### src/rtl/lsu_pkg.sv
// Shared LSU definitions: memory command codes, byte-lane selects and the
// load-return entry layout used by the LSU datapath and the return buffer.
package lsu_pkg;

    localparam logic CMD_LOAD  = 1'b0;
    localparam logic CMD_STORE = 1'b1;

    // Lane select is {be1, be0}
    typedef enum logic [1:0] {
        LANE_NONE = 2'b00,
        LANE_LO   = 2'b01,
        LANE_HI   = 2'b10,
        LANE_WORD = 2'b11
    } lane_sel_e;

    localparam int RET_W = 18;

    typedef struct packed {
        logic [15:0] data;
        logic        is_byte;
        logic        t_id;
    } ret_entry_t;

    function automatic ret_entry_t align_load(input logic [1:0]  lanes,
                                              input logic [15:0] rdata,
                                              input logic        tid);
        ret_entry_t e;
        e.t_id = tid;
        case (lane_sel_e'(lanes))
            LANE_WORD: begin
                e.data    = rdata;
                e.is_byte = 1'b0;
            end
            LANE_LO: begin
                e.data    = {8'h00, rdata[7:0]};
                e.is_byte = 1'b1;
            end
            LANE_HI: begin
                e.data    = {8'h00, rdata[15:8]};
                e.is_byte = 1'b1;
            end
            LANE_NONE: begin
                e.data    = 16'h0000;
                e.is_byte = 1'b1;
            end
            default: begin
                e.data    = 16'h0000;
                e.is_byte = 1'b1;
            end
        endcase
        return e;
    endfunction

endpackage

### src/rtl/lsu_ret_fifo.sv
// Load-return FIFO: DEPTH entries of W bits, pointers wrap modulo DEPTH.
// A push on a full FIFO is accepted only when a pop happens on the same edge.
module lsu_ret_fifo
    import lsu_pkg::*;
#(
    parameter int DEPTH = 2,
    parameter int W     = RET_W
) (
    input  logic         clk,
    input  logic         a_rst,
    input  logic         push,
    input  logic         pop,
    input  logic [W-1:0] din,
    output logic         full,
    output logic         empty,
    output logic [W-1:0] head
);

    localparam int AW    = (DEPTH > 1) ? $clog2(DEPTH) : 1;
    localparam int CNT_W = AW + 1;
    localparam logic [AW-1:0]    PTR_ONE = AW'(1);
    localparam logic [CNT_W-1:0] CNT_ONE = CNT_W'(1);
    localparam logic [CNT_W-1:0] CNT_MAX = CNT_W'(DEPTH);

    logic [W-1:0]     mem_r [DEPTH];
    logic [AW-1:0]    wr_ptr_r;
    logic [AW-1:0]    rd_ptr_r;
    logic [CNT_W-1:0] count_r;
    logic             push_s;
    logic             pop_s;

    assign full  = (count_r == CNT_MAX);
    assign empty = (count_r == {CNT_W{1'b0}});
    assign head  = mem_r[rd_ptr_r];

    // Qualify requests: pop needs data, push needs room unless a pop frees it
    always_comb begin
        pop_s  = 1'b0;
        push_s = 1'b0;
        if (pop && !empty) begin
            pop_s = 1'b1;
        end else begin
            pop_s = 1'b0;
        end
        if (push && (!full || pop_s)) begin
            push_s = 1'b1;
        end else begin
            push_s = 1'b0;
        end
    end

    // Entry storage, intentionally not reset
    always_ff @(posedge clk) begin
        if (push_s) begin
            mem_r[wr_ptr_r] <= din;
        end
    end

    // Pointer and occupancy state
    always_ff @(posedge clk or posedge a_rst) begin
        if (a_rst) begin
            wr_ptr_r <= {AW{1'b0}};
            rd_ptr_r <= {AW{1'b0}};
            count_r  <= {CNT_W{1'b0}};
        end else begin
            if (push_s) begin
                wr_ptr_r <= wr_ptr_r + PTR_ONE;
            end
            if (pop_s) begin
                rd_ptr_r <= rd_ptr_r + PTR_ONE;
            end
            case ({push_s, pop_s})
                2'b10:   count_r <= count_r + CNT_ONE;
                2'b01:   count_r <= count_r - CNT_ONE;
                default: count_r <= count_r;
            endcase
        end
    end

endmodule

### src/rtl/lsu_load_return.sv
// LSU load-return path: captures completed loads, aligns the selected byte
// lanes, buffers them for writeback and flags loads dropped on a full buffer.
module lsu_load_return
    import lsu_pkg::*;
#(
    parameter int DEPTH = 2
) (
    input  logic        clk,
    input  logic        a_rst,
    input  logic        mem_bus_assert,
    input  logic        mem_rdy,
    input  logic        mem_cmd,
    input  logic        be0,
    input  logic        be1,
    input  logic        t_id,
    input  logic [15:0] mem_rdata,
    output logic        ld_space,
    output logic        wb_valid,
    output logic [15:0] wb_data,
    output logic        wb_byte,
    output logic        wb_t_id,
    input  logic        wb_ready,
    output logic        ovf
);

    logic       capture_s;
    logic       pop_s;
    logic       full_s;
    logic       empty_s;
    ret_entry_t cap_entry_s;
    ret_entry_t head_s;
    logic       ovf_r;

    // Capture decode and lane alignment of the completing load
    always_comb begin
        capture_s   = mem_bus_assert & mem_rdy & (mem_cmd == CMD_LOAD);
        cap_entry_s = align_load({be1, be0}, mem_rdata, t_id);
    end

    assign pop_s = ~empty_s & wb_ready;

    lsu_ret_fifo #(
        .DEPTH (DEPTH),
        .W     (RET_W)
    ) u_fifo (
        .clk   (clk),
        .a_rst (a_rst),
        .push  (capture_s),
        .pop   (pop_s),
        .din   (cap_entry_s),
        .full  (full_s),
        .empty (empty_s),
        .head  (head_s)
    );

    // Sticky overflow: a load arrived with no room and nothing leaving
    always_ff @(posedge clk or posedge a_rst) begin
        if (a_rst) begin
            ovf_r <= 1'b0;
        end else if (capture_s && full_s && !pop_s) begin
            ovf_r <= 1'b1;
        end else begin
            ovf_r <= ovf_r;
        end
    end

    assign ld_space = ~full_s;
    assign wb_valid = ~empty_s;
    assign wb_data  = head_s.data;
    assign wb_byte  = head_s.is_byte;
    assign wb_t_id  = head_s.t_id;
    assign ovf      = ovf_r;

endmodule

### config.mk
export PLATFORM = asap7
export DESIGN_NAME = lsu_load_return
export DESIGN_NICKNAME = d
export VERILOG_FILES = /design/src/rtl/lsu_pkg.sv /design/src/rtl/lsu_ret_fifo.sv /design/src/rtl/lsu_load_return.sv
export SDC_FILE = /design/constraint.sdc
export NUM_CORES = 1
export LEC_CHECK = 0
export BUFFER_PORTS_ARGS = -buffer_cell BUFx2_ASAP7_75t_R
export CORE_MARGIN = 1.5
export CORE_UTILIZATION = 30
export CORNER = WC
export CTS_CLUSTER_SIZE = 28
export DETAILED_ROUTE_END_ITERATION = 16
export MAX_ROUTING_LAYER = M5
export SYNTH_ARGS = -nofsm -noshare
export SYNTH_HDL_FRONTEND = slang
export SYNTH_SLANG_ARGS = --single-unit
### constraint.sdc
# times in ps, capacitances in fF
create_clock -name clk -period 310 [get_ports clk]
set_input_delay 46.5 -clock clk [delete_from_list [all_inputs] [get_ports clk]]
set_output_delay 46.5 -clock clk [all_outputs]
set_load 2 [all_outputs]
* Yosys cells after proc, flatten, opt, wreduce, memory -nomap -nowiden
Memories as Yosys holds them, arrays and structs flattened.
Index checks and enable logic that the tools add are counted.
** Storage, ports and cells
- Register bits :: 5
- RAM bits :: 36
- Output and inout port bits :: 21
- Logic and storage cells :: 38
- Memories kept :: 1
** Cells by class
- $add $sub $neg :: 4
- Equal/unequal tests :: 6
- Mux-type cells :: 6
- Bitwise operators :: 6
- Reductions and logical operators :: 11
** Memory list
- u_fifo.mem_r :: words 2, bits a word 18, read ports 1, clocked after memory_dff 0, write ports 1, RTL line lsu_ret_fifo.sv:25 : logic [W-1:0] mem_r [DEPTH];
** Operators with widths (number)
- $pmux W17 S4 :: 1
- $eq A2 B2 Y1 const B :: 4
- $eq A2 B1 Y1 const B :: 2
- $logic_and A1 B1 Y1 :: 4
- $logic_not A2 Y1 :: 2
- $mux W1 :: 4
- $pmux W2 S2 :: 1
- $and A1 B1 Y1 :: 3
- $logic_not A1 Y1 :: 3
- $not A1 Y1 :: 3
- $add A1 B1 Y1 const B :: 2
- $add A2 B1 Y2 const B :: 1
- $reduce_bool A2 Y1 :: 1
- $sub A2 B1 Y2 const B :: 1
- $logic_or A1 B1 Y1 :: 1

* Longest topological paths before layout
Gate-level depths: netlist (run 1).
- Depth after elaboration :: 10
- Mapped depth :: 6
- Depth with buffers taken out :: 4

* Cells and area by module
From an unflattened synthesis (run 1), not the netlist that was laid out.
** Unflattened totals
- Cells, all modules :: 239
- Area total of the unflattened synthesis :: 30.341 um^2
** Modules (own cells, without submodules)
- lsu_ret_fifo :: times used 1, cells an instance 206, area each 26.667 um^2, seq. area each 12.014 um^2
- lsu_load_return :: times used 1, cells an instance 33, area each 3.674 um^2, seq. area each 0.379 um^2

* Least setup slack after synthesis (run 1)
OpenSTA, ideal clock, no wires.
- Path kind :: reg-to-reg
- Start :: register u_fifo.count_r[1]
- End :: register u_fifo.wr_ptr_r
- Data arrival time :: 302.8 ps
- Slack :: -25.9 ps
- Stages on the path, launching flop included :: 7
- Path buffers :: 2
- Clock period less this slack :: 335.9 ps
- Cell sequence :: DFFASRHQNx1 INVx2 AND3x1 OR3x1 BUFx6f BUFx12f AND2x4
** Between the ends
- Word-level cells in the longest chain between the ends :: 8
- Elaborated cells between the ends (all ways) :: 11
- Those cells by class :: 1 x eq/ne; 2 x mux; 2 x bitwise; 6 x reduce/logical
** RTL lines
- start: declaration :: RTL line lsu_ret_fifo.sv:28 : logic [CNT_W-1:0] count_r;
- start signal: assignment :: RTL line lsu_ret_fifo.sv:64 : count_r <= {CNT_W{1'b0}};
- start signal: assignment :: RTL line lsu_ret_fifo.sv:73 : 2'b10: count_r <= count_r + CNT_ONE;
- start signal: assignment :: RTL line lsu_ret_fifo.sv:74 : 2'b01: count_r <= count_r - CNT_ONE;
- $logic_not A2 Y1 :: RTL line lsu_ret_fifo.sv:33 : assign empty = (count_r == {CNT_W{1'b0}});
- $not A1 Y1 :: RTL line lsu_load_return.sv:40 : assign pop_s = ~empty_s & wb_ready;
- $and A1 B1 Y1 :: RTL line lsu_load_return.sv:40
- $logic_and A1 B1 Y1 :: RTL line lsu_ret_fifo.sv:40 : if (pop && !empty) begin
- $mux W1 :: RTL line lsu_ret_fifo.sv:40
- $logic_or A1 B1 Y1 (*) :: RTL line lsu_ret_fifo.sv:45 : if (push && (!full || pop_s)) begin
- $logic_and A1 B1 Y1 (*) :: RTL line lsu_ret_fifo.sv:45
- $mux W1 (*) :: RTL line lsu_ret_fifo.sv:45
- end signal: assignment :: RTL line lsu_ret_fifo.sv:62 : wr_ptr_r <= {AW{1'b0}};
- end signal: assignment :: RTL line lsu_ret_fifo.sv:67 : wr_ptr_r <= wr_ptr_r + PTR_ONE;
- end: declaration :: RTL line lsu_ret_fifo.sv:26 : logic [AW-1:0] wr_ptr_r;
Every way passes the cells marked *; elsewhere a longest branch is shown, timed or not.
A chain may end at the register's enable or synchronous reset.

* Worst setup path in the final report (run 1)
- Start :: register u_fifo.rd_ptr_r
- End :: output wb_data[3]
** Between the ends
- Word-level cells in the longest chain between the ends :: 1
** RTL lines
- start: declaration :: RTL line lsu_ret_fifo.sv:27 : logic [AW-1:0] rd_ptr_r;
- start signal: assignment :: RTL line lsu_ret_fifo.sv:63 : rd_ptr_r <= {AW{1'b0}};
- start signal: assignment :: RTL line lsu_ret_fifo.sv:70 : rd_ptr_r <= rd_ptr_r + PTR_ONE;
- $mem_v2 Z2 W18
- end: declaration :: RTL line lsu_load_return.sv:19 : output logic [15:0] wb_data,
No other way between the ends.

==> results_dict.tcl, run 1 <==
set metrics [dict create \
    status "finished, violations left" \
    failed_checks "negative setup slack" \
    report.power.total_uw 570 \
    placement.cell_area_um2 38.1 \
    coreArea_um2 103 \
    wl_m3_um 358 \
    worstHoldPathType "in2reg" \
    power.share.switching_pct 33.6 \
    share_clk_of_total_power_pct 11.2 \
    critPathMostFrequentCell "BUFx6f_ASAP7_75t_R" \
    number_of_global_route_vias_before_repair 2460 \
    grt_start_max_net_pins 27 \
    timing.max_cap.violations 0 \
    final_instance_area_um2 43.5 \
    final_critical_path_setup_slack_ps -84.4 \
    cellInternalPower_uw 378 \
    insertion_delay_ps 80 \
    min_period_ps 394 \
    timing.critical_path.to_type "output pin" \
    firstDrtPassIters 4 \
    die_height_um 13.4 \
    final_antenna_net_count 0 \
    placer_s_final_routability_congestion_estimate 0.573 \
    fin_skew_ps 7.30 \
    cp.buffers_inverters 3 \
    drc 0 \
    critical-path-slowest-cell "DFFASRHQNx1_ASAP7_75t_R" \
    port_buffers 45 \
    worst_pin_slew_ps 109 \
    netlist-cell-type-count 27 \
    synth.yosys.seq_area_share_pct 38.4 \
    cts_tree "built" \
    detail_route.wl_per_cell_um 1.88 \
    fill_cells 543 \
    static-leakage-power_uw 0.548 \
    share_of_layout_cells_above_drive_strength_1_pct 47.3 \
    row_count 37 \
    die-area_um2 179 \
    crit_cells 5 \
    drt_iter0_drc 44 \
    route.m4.wl_um 67 \
    synthesis.area_per_instance_um2 0.127 \
    switching_power_uw 191 \
    crit_family "flip-flops" \
    async_reset_ff_share_pct 12.2 \
    post_synth_instance_area_um2 32.3 \
    ios 46 \
    finalMaxSlewViolations 0 \
    power.share.sequential_pct 36.0 \
    setup.worst_path.start_class "flop" \
    globalRouteTotalUtil_pct 6.79 \
    wire_length_of_the_first_global_routing_pass_um 1200 \
    synth_largest_type_area_fraction_pct 32.5 \
    area_of_the_multi_input_gates_um2 17.3 \
    numClockSinks 41 \
    m2_layer_wirelength_in_the_final_routing_um 295 \
    holdPathStages 3 \
    area_contributors_post_synth "DFFHQNx1_ASAP7_75t_R, NAND2x1_ASAP7_75t_R, OA21x2_ASAP7_75t_R, AND4x1_ASAP7_75t_R, AOI21x1_ASAP7_75t_R" \
    clk_transition_reported_paths_ps 57 \
    die_w_um 13.4 \
    maximum_level_of_the_cts_h_tree 2 \
    dpl.hpwl_um 518 \
    seqCellArea_um2 12.4 \
    antennaDiodeCount 0 \
    yosys_register_bits 41 \
    final_number_of_setup_violating_endpoints 57 \
    critPathMaxFanout 8 \
    final-hold-violation-count 0 \
    min_period_over_period_pct 127 \
    worstPathArrival_ps 348 \
    rsz0062_at_grt "true" \
    floorplan.initialDensity_pct 31.3 \
    number_of_buffers_created_by_cts 5 \
    root_buf_cell "BUFx2_ASAP7_75t_R" \
    worst_ir_drop_vdd_uv 3970 \
    netlist_instances 254 \
    global_route.overflow_total 0 \
    route.vias.total 2567 \
    power.density_nw_per_um2 13100 \
    avgViaCountPerCell 6.35 \
    commonest_non_fill_non_tap_cell_in_the_layout "BUFx2_ASAP7_75t_R" \
    synth_largest_area_cell "DFFHQNx1_ASAP7_75t_R" \
    worstSetupPathType "reg2out" \
    routed_wl_um 758 \
    design.final.nets 355 \
    reg2reg_depth 5 \
    most_used_cells_in_the_layout_excluding_fill_and_tap_cells "BUFx2_ASAP7_75t_R, DFFHQNx1_ASAP7_75t_R, INVx1_ASAP7_75t_R, BUFx6f_ASAP7_75t_R, OA21x2_ASAP7_75t_R" \
    cp_slowest_stage_delay_ps 111 \
    timing.fmax_ghz 2.54 \
    timing.slew.headroom_pct 65.8 \
    critical_path.cell_chain "BUFx6f, BUFx12f, NAND2x1, OA21x2, BUFx6f" \
    ys.flop_type "DFFHQNx1_ASAP7_75t_R" \
    synth-warning-count 1 \
    clock_buffer_depth 2 \
    area.growth.synth_to_final_pct 34.7 \
    power_frac_comb_pct 52.7 \
    critPathRequiredTime_ps 264 \
]
## flip-flops by register name, summed over array words and instances, names as in the netlist
register	count
u_fifo.count_r	2
u_fifo.rd_ptr_r	1
ovf	1
u_fifo.wr_ptr_r	1
u_fifo.mem_r	36
## timing repair
action / in CTS / in global routing
pin swaps: 22 / 7
cloned: 9 / 0
setup buffers: 10 / 2
gates resized for setup: 79 / 8
hold buffers: 2 / 0
endpoints found under the setup margin: 57 / 59
hold endpoints to repair: 5 / 0
## synthesized netlist by cell type (4+ instances only)
master / n
AND5x1_ASAP7_75t_R: 16
DFFASRHQNx1_ASAP7_75t_R: 5
BUFx6f_ASAP7_75t_R: 4
BUFx2_ASAP7_75t_R: 12
NAND2x1_ASAP7_75t_R: 36
DFFHQNx1_ASAP7_75t_R: 36
AO21x1_ASAP7_75t_R: 12
BUFx3_ASAP7_75t_R: 6
AND4x1_ASAP7_75t_R: 21
OA21x2_ASAP7_75t_R: 27
AOI21x1_ASAP7_75t_R: 18
INVx1_ASAP7_75t_R: 33
AO21x2_ASAP7_75t_R: 9
## layout make-up
| cell class | instances | share of cell area [%] |
|---|---|---|
| multi-input cells | 155 | 39.7 |
| flip-flops and latches | 41 | 28.5 |
| repair buffers | 87 | 21.3 |
| well taps | 74 | 4.96 |
| inverters | 35 | 3.62 |
| clock buffers | 6 | 1.31 |
| tie cells | 5 | 0.503 |
| clock inverters | 1 | 0.168 |
## final timing paths
kind                                               start                      endpoint  slack (ps)
max                          u_fifo.rd_ptr_r$_DFFE_PP0P_                    wb_data[3]         -84
min                                                 t_id  u_fifo.mem_r[0][0]$_DFFE_PP_          10
max reg2reg                u_fifo.count_r[0]$_DFFE_PP0P_  u_fifo.mem_r[0][7]$_DFFE_PP_         -34
min reg2reg                 u_fifo.mem_r[1][5]$_DFFE_PP_  u_fifo.mem_r[1][5]$_DFFE_PP_          77
max in group asynchronous                          a_rst               ovf$_DFFE_PP0P_         259
min in group asynchronous                          a_rst   u_fifo.rd_ptr_r$_DFFE_PP0P_          20
## power groups by stage
stage	logic (µW)	clock network (µW)	registers (µW)
finish	300	64.1	205
global route	316	69.1	208
CTS	303	65.5	205
detailed placement	218	0	210
global placement	217	0	210
floorplan	161	0	206
## worst min-delay path: cells and delay by family
kind	cells	cell delay [ps]
buf+inv	1	25
simple gates	1	24
compound gates	1	26
## cells by family after synthesis
group                     synth area share [%]
AOI/OAI and AO/OA                         22.0
and+or+nand+nor                           25.9
xor gates and xnor gates                 0.994
buffers and inverters                     12.6
other                                    0.136
DFF                                       38.4
## routing by layer
layer	track usage, %	up-vias	part of all wire [%]
M6	-	0	0
M3	10.4	149	47
M2	11.3	1364	39
M7	-	-	0
M1	-	1020	-
M5	1.93	0	4.7
M4	1.88	34	8.8
## through the flow
step                      hold slack [ps]  setup TNS, ps  util [%]  worst slack, ps  cells
final                                10.3          -2512      42.2            -84.4    404
after global routing                 2.45          -3135      42.2            -96.2    404
after CTS                            8.67          -2516      42.0            -84.1    404
after detailed placement             66.9           -603      37.0            -24.8    376
after global placement               66.4           -465      37.0            -19.7    376
after floorplan                      34.0           -497         -            -24.3    258
(Power assumes the default switching activity.)
==> run 2: changes to the inputs <==
CTS_BUF_LIST = BUFx16f_ASAP7_75t_R   (was unset)
==> results_dict.tcl, run 2 (synthesis results as in run 1) <==
set metrics [dict create \
    cts_tree "built" \
    worstHoldPathType "in2async" \
    antennaDiodeCount 0 \
    most_used_cells_in_the_layout_excluding_fill_and_tap_cells "BUFx2_ASAP7_75t_R, DFFHQNx1_ASAP7_75t_R, INVx1_ASAP7_75t_R, BUFx6f_ASAP7_75t_R, OA21x2_ASAP7_75t_R" \
    report.power.total_uw 647 \
    drc 0 \
    hold_ws_ps 6.32 \
    globalRouteTotalUtil_pct 6.80 \
    fin_skew_ps 3.19 \
    reg.largest.list "u_fifo.mem_r (36), u_fifo.count_r (2)" \
    die-area_um2 179 \
    final_critical_path_setup_slack_ps -46.8 \
    placement.cell_area_um2 38.1 \
    number_of_buffers_created_by_cts 5 \
    timing.critical_path.to_type "output pin" \
    port_buffers 45 \
    rsz0062_at_grt "true" \
    power.density_nw_per_um2 14200 \
    coreArea_um2 103 \
    die_height_um 13.4 \
    finalSetupTns_ps -1251 \
    worstSetupPathType "reg2out" \
    insertion_delay_ps 56 \
    largest_register_ff_count 36 \
    dpl.hpwl_um 518 \
    area.growth.synth_to_final_pct 40.9 \
    reg2reg_setup_slack_ps -23 \
    switching_power_uw 202 \
    timing.max_cap.violations 0 \
    worstPathArrival_ps 310 \
    fill_cells 526 \
    min_period_ps 357 \
    firstDrtPassIters 3 \
    min_period_over_period_pct 115 \
    maximum_level_of_the_cts_h_tree 2 \
    floorplan.initialDensity_pct 31.3 \
    ctsHoldBuffers 0 \
    timing.fmax_ghz 2.80 \
    failed_checks "negative setup slack" \
    static-leakage-power_uw 0.579 \
    critPathMostFrequentCell "BUFx6f_ASAP7_75t_R" \
    power_frac_comb_pct 46.7 \
    clk_transition_reported_paths_ps 16 \
    power.share.switching_pct 31.2 \
    global_route.overflow_total 0 \
    wire_length_of_the_first_global_routing_pass_um 1190 \
    routed_wl_um 764 \
    worst_ir_drop_vdd_uv 5160 \
    largest-register "u_fifo.mem_r" \
    ios 46 \
    critical-path-slowest-cell "DFFASRHQNx1_ASAP7_75t_R" \
    grt_start_max_net_pins 27 \
    cellInternalPower_uw 445 \
    final-hold-violation-count 0 \
    status "finished, violations left" \
    clock_buffer_depth 2 \
    setup.worst_path.start_class "flop" \
    final_number_of_setup_violating_endpoints 55 \
    root_buf_cell "BUFx16f_ASAP7_75t_R" \
    cp_slowest_stage_delay_ps 98 \
    number_of_global_route_vias_before_repair 2460 \
    drt_iter0_drc 52 \
    critPathMaxFanout 8 \
    power.share.sequential_pct 32.1 \
    finalMaxSlewViolations 0 \
    route.vias.total 2531 \
    design.final.nets 354 \
    final_instance_area_um2 45.5 \
    share_of_layout_cells_above_drive_strength_1_pct 48.9 \
    placer_s_final_routability_congestion_estimate 0.573 \
    worst_pin_slew_ps 131 \
    critical_path.cell_chain "BUFx6f, BUFx12f, NAND2x1, OA21x2, BUFx6f" \
    detail_route.wl_per_cell_um 1.90 \
    die_w_um 13.4 \
    critPathRequiredTime_ps 264 \
    avgViaCountPerCell 6.28 \
    final_antenna_net_count 0 \
    timing.slew.headroom_pct 59.0 \
    row_count 37 \
    share_clk_of_total_power_pct 21.1 \
    commonest_non_fill_non_tap_cell_in_the_layout "BUFx2_ASAP7_75t_R" \
    numClockSinks 41 \
]
==> run 2: changes by cell type in the layout (fill, tap and decap cells not counted), sizes merged <==
cell	delta
INV	+1
BUF	-1
OR3	-1
==> run 2: layout make-up <==
| cell class | count | area (µm²) | area share, % |
|---|---|---|---|
| multi-input combinational | 154 | 18.2 | 40.0 |
| tap | 74 | 2.16 | 4.74 |
| timing repair buffer | 87 | 9.20 | 20.2 |
| inverter | 35 | 1.57 | 3.46 |
| tie | 5 | 0.219 | 0.481 |
| clock buffer | 5 | 1.60 | 3.53 |
| clock inverter | 2 | 0.131 | 0.288 |
| sequential | 41 | 12.4 | 27.2 |
==> run 2: worst paths after layout <==
path | startpoint | end | depth (start not counted)
worst max-delay path | u_fifo.rd_ptr_r$_DFFE_PP0P_ | wb_data[3] | 5
worst min-delay path | a_rst | u_fifo.count_r[0]$_DFFE_PP0P_ | 2
worst max register to register | u_fifo.count_r[0]$_DFFE_PP0P_ | u_fifo.mem_r[0][12]$_DFFE_PP_ | 6
worst min register to register | u_fifo.mem_r[1][5]$_DFFE_PP_ | u_fifo.mem_r[1][5]$_DFFE_PP_ | 1
max in group asynchronous | a_rst | u_fifo.wr_ptr_r$_DFFE_PP0P_ | 2
min in group clk | t_id | u_fifo.mem_r[0][0]$_DFFE_PP_ | 3
==> run 2: per-layer routing <==
| layer | up-vias | GRT usage, % | routed length [µm] |
|---|---|---|---|
| M7 | - | - | 0 |
| M6 | 0 | - | 0 |
| M5 | 0 | 1.86 | 33 |
| M4 | 32 | 1.96 | 63 |
| M3 | 127 | 10.3 | 376 |
| M2 | 1356 | 11.3 | 290 |
| M1 | 1016 | - | - |
==> run 2: through the flow <==
stage	util, %	setup WS (ps)	instances
floorplan	-	-24.3	258
global placement	37.0	-19.7	376
detailed placement	37.0	-24.8	376
CTS	43.4	-45.0	400
global route	44.1	-53.4	403
finish	44.1	-46.8	403
==> run 2: worst max-delay path, delay by kind of cell (launching register included) <==
kind	cells	cell delay [ps]
buffers and inverters	3	99
DFF	1	98
AOI/OAI and AO/OA	1	36
and+or+nand+nor	1	18
==> run 2: what timing repair did <==
| action | CTS | global route |
|---|---|---|
| gates cloned | 6 | 1 |
| setup buffers | 11 | 2 |
| pin swaps | 15 | 9 |
| resized for setup | 75 | 8 |
| setup endpoints to repair | 56 | 58 |
==> run 2: power by group through the flow <==
stage	Sequential (µW)	Clock [µW]	Combinational [µW]
2_1_floorplan	206	0	161
3_3_place_gp	210	0	217
3_5_place_dp	210	0	218
4_1_cts	208	138	304
5_1_grt	210	142	318
6_report	208	137	302
==> run 3: changes to the inputs <==
SETUP_SLACK_MARGIN = 40.0   (was unset)
TNS_END_PERCENT = 100   (was unset)
==> results_dict.tcl, run 3 (synthesis results as in run 1) <==
set metrics [dict create \
    critPathMostFrequentCell "BUFx6f_ASAP7_75t_R" \
    worst_pin_slew_ps 78.2 \
    globalRouteTotalUtil_pct 6.89 \
    route.m4.wl_um 50 \
    final_number_of_setup_violating_endpoints 57 \
    power.share.sequential_pct 30.8 \
    largest_register_ff_count 36 \
    final_cell_count_without_fillers 400 \
    clock_buffer_depth 2 \
    ios 46 \
    maximum_level_of_the_cts_h_tree 2 \
    numClockSinks 41 \
    share_clk_of_total_power_pct 23.2 \
    power_frac_comb_pct 46.1 \
    worstHoldPathType "in2async" \
    status "finished, violations left" \
    global_route.overflow_total 0 \
    fin_skew_ps 3.83 \
    ctsHoldBuffers 0 \
    power.density_nw_per_um2 15000 \
    detail_route.wl_per_cell_um 1.92 \
    grt_start_max_net_pins 27 \
    critical-path-slowest-cell "DFFASRHQNx1_ASAP7_75t_R" \
    final_critical_path_setup_slack_ps -43.1 \
    antennaDiodeCount 0 \
    routed_wl_um 767 \
    insertion_delay_ps 56 \
    crit_family "buffers and inverters" \
    critPathMaxFanout 7 \
    reg.largest.list "u_fifo.mem_r (36), u_fifo.count_r (2)" \
    drc 0 \
    design.final.nets 350 \
    placer_s_final_routability_congestion_estimate 0.572 \
    die-area_um2 179 \
    drt_iter0_drc 42 \
    finalMaxSlewViolations 0 \
    post-place-cells 375 \
    timing.critical_path.to_type "output pin" \
    root_buf_cell "BUFx16f_ASAP7_75t_R" \
    critPathRequiredTime_ps 264 \
    share_of_layout_cells_above_drive_strength_1_pct 46.0 \
    min_period_ps 353 \
    avgViaCountPerCell 6.29 \
    cts_tree "built" \
    final_antenna_net_count 0 \
    power.share.switching_pct 30.1 \
    m2_layer_wirelength_in_the_final_routing_um 299 \
    die_height_um 13.4 \
    clk_transition_reported_paths_ps 17 \
    rsz0062_at_grt "true" \
    final-hold-violation-count 0 \
    most_used_cells_in_the_layout_excluding_fill_and_tap_cells "BUFx6f_ASAP7_75t_R, DFFHQNx1_ASAP7_75t_R, INVx1_ASAP7_75t_R, BUFx2_ASAP7_75t_R, NAND2x1_ASAP7_75t_R" \
    route.vias.total 2514 \
    wire_length_of_the_first_global_routing_pass_um 1220 \
    row_count 37 \
    switching_power_uw 203 \
    min_period_over_period_pct 114 \
    cp_slowest_stage_delay_ps 92 \
    wl_m3_um 378 \
    largest-register "u_fifo.mem_r" \
    timing.slew.headroom_pct 75.5 \
    floorplan.initialDensity_pct 31.3 \
    failed_checks "negative setup slack" \
    die_w_um 13.4 \
    timing.max_cap.violations 0 \
    cp.buffers_inverters 3 \
    cellInternalPower_uw 471 \
    port_buffers 45 \
    setup.worst_path.start_class "flop" \
    static-leakage-power_uw 0.591 \
    critical_path.cell_chain "BUFx6f, BUFx12f, NAND2x1, OA21x2, BUFx6f" \
    report.power.total_uw 675 \
    number_of_global_route_vias_before_repair 2476 \
    worstPathArrival_ps 307 \
    commonest_non_fill_non_tap_cell_in_the_layout "BUFx6f_ASAP7_75t_R" \
    worst_ir_drop_vdd_uv 4980 \
    final_util_pct 43.6 \
    timing.fmax_ghz 2.83 \
    area.growth.synth_to_final_pct 39.3 \
    firstDrtPassIters 4 \
    number_of_buffers_created_by_cts 5 \
    coreArea_um2 103 \
    worstSetupPathType "reg2out" \
    dpl.hpwl_um 519 \
]
## run 3: repair_timing
item	4_1_cts	5_1_grt
cloned	9	0
gates resized for setup	80	12
setup endpoints to repair	60	60
pin swaps	15	6
setup buffers	8	0
## run 3: final timing paths
kind	startpoint	to	slack [ps]	cells after the start
worst min-delay path	a_rst	u_fifo.wr_ptr_r$_DFFE_PP0P_	4	2
min in group clk	t_id	u_fifo.mem_r[0][0]$_DFFE_PP_	49	3
worst max-delay path	u_fifo.rd_ptr_r$_DFFE_PP0P_	wb_data[5]	-43	5
max in group asynchronous	a_rst	u_fifo.count_r[0]$_DFFE_PP0P_	286	2
worst max register to register	u_fifo.count_r[0]$_DFFE_PP0P_	u_fifo.mem_r[1][17]$_DFFE_PP_	-24	5
worst min register to register	u_fifo.mem_r[1][4]$_DFFE_PP_	u_fifo.mem_r[1][4]$_DFFE_PP_	78	1
## run 3: metal layers
metal,track usage [%],vias up,part of all wire [%]
M2,11.2,1342,39
M1,-,1011,-
M4,1.79,31,6.5
M3,10.8,130,49
M6,-,0,0
M5,2.00,0,5.0
M7,-,-,0
## run 3: metrics by stage
| stage | cell area [µm²] | setup TNS (ps) | hold slack [ps] | worst slack (ps) |
|---|---|---|---|---|
| final | 45.0 | -1404 | 4.36 | -43.1 |
| after global routing | 45.0 | -1787 | 6.25 | -49.6 |
| after CTS | 44.5 | -1476 | 5.29 | -38.6 |
| after detailed placement | 38.1 | -550 | 67.1 | -20.2 |
| after global placement | 38.1 | -390 | 66.2 | -15.6 |
| after floorplan | 33.1 | -494 | 34.0 | -24.2 |
## run 3: final cells by class
cell class / instances / area, µm²
clock inverters: 2 / 0.131
fillers: 520 / 58.1
multi-input cells: 155 / 17.1
clock buffers: 6 / 1.92
inverters: 35 / 1.57
flip-flops and latches: 41 / 12.4
well taps: 74 / 2.16
repair buffers: 82 / 9.42
tie cells: 5 / 0.219
## run 3: power by group through the flow
stage / registers [µW] / logic, µW / clock network (µW)
finish: 208 / 311 / 156
floorplan: 206 / 166 / 0
global route: 210 / 326 / 162
global placement: 209 / 216 / 0
CTS: 206 / 309 / 157
detailed placement: 209 / 217 / 0
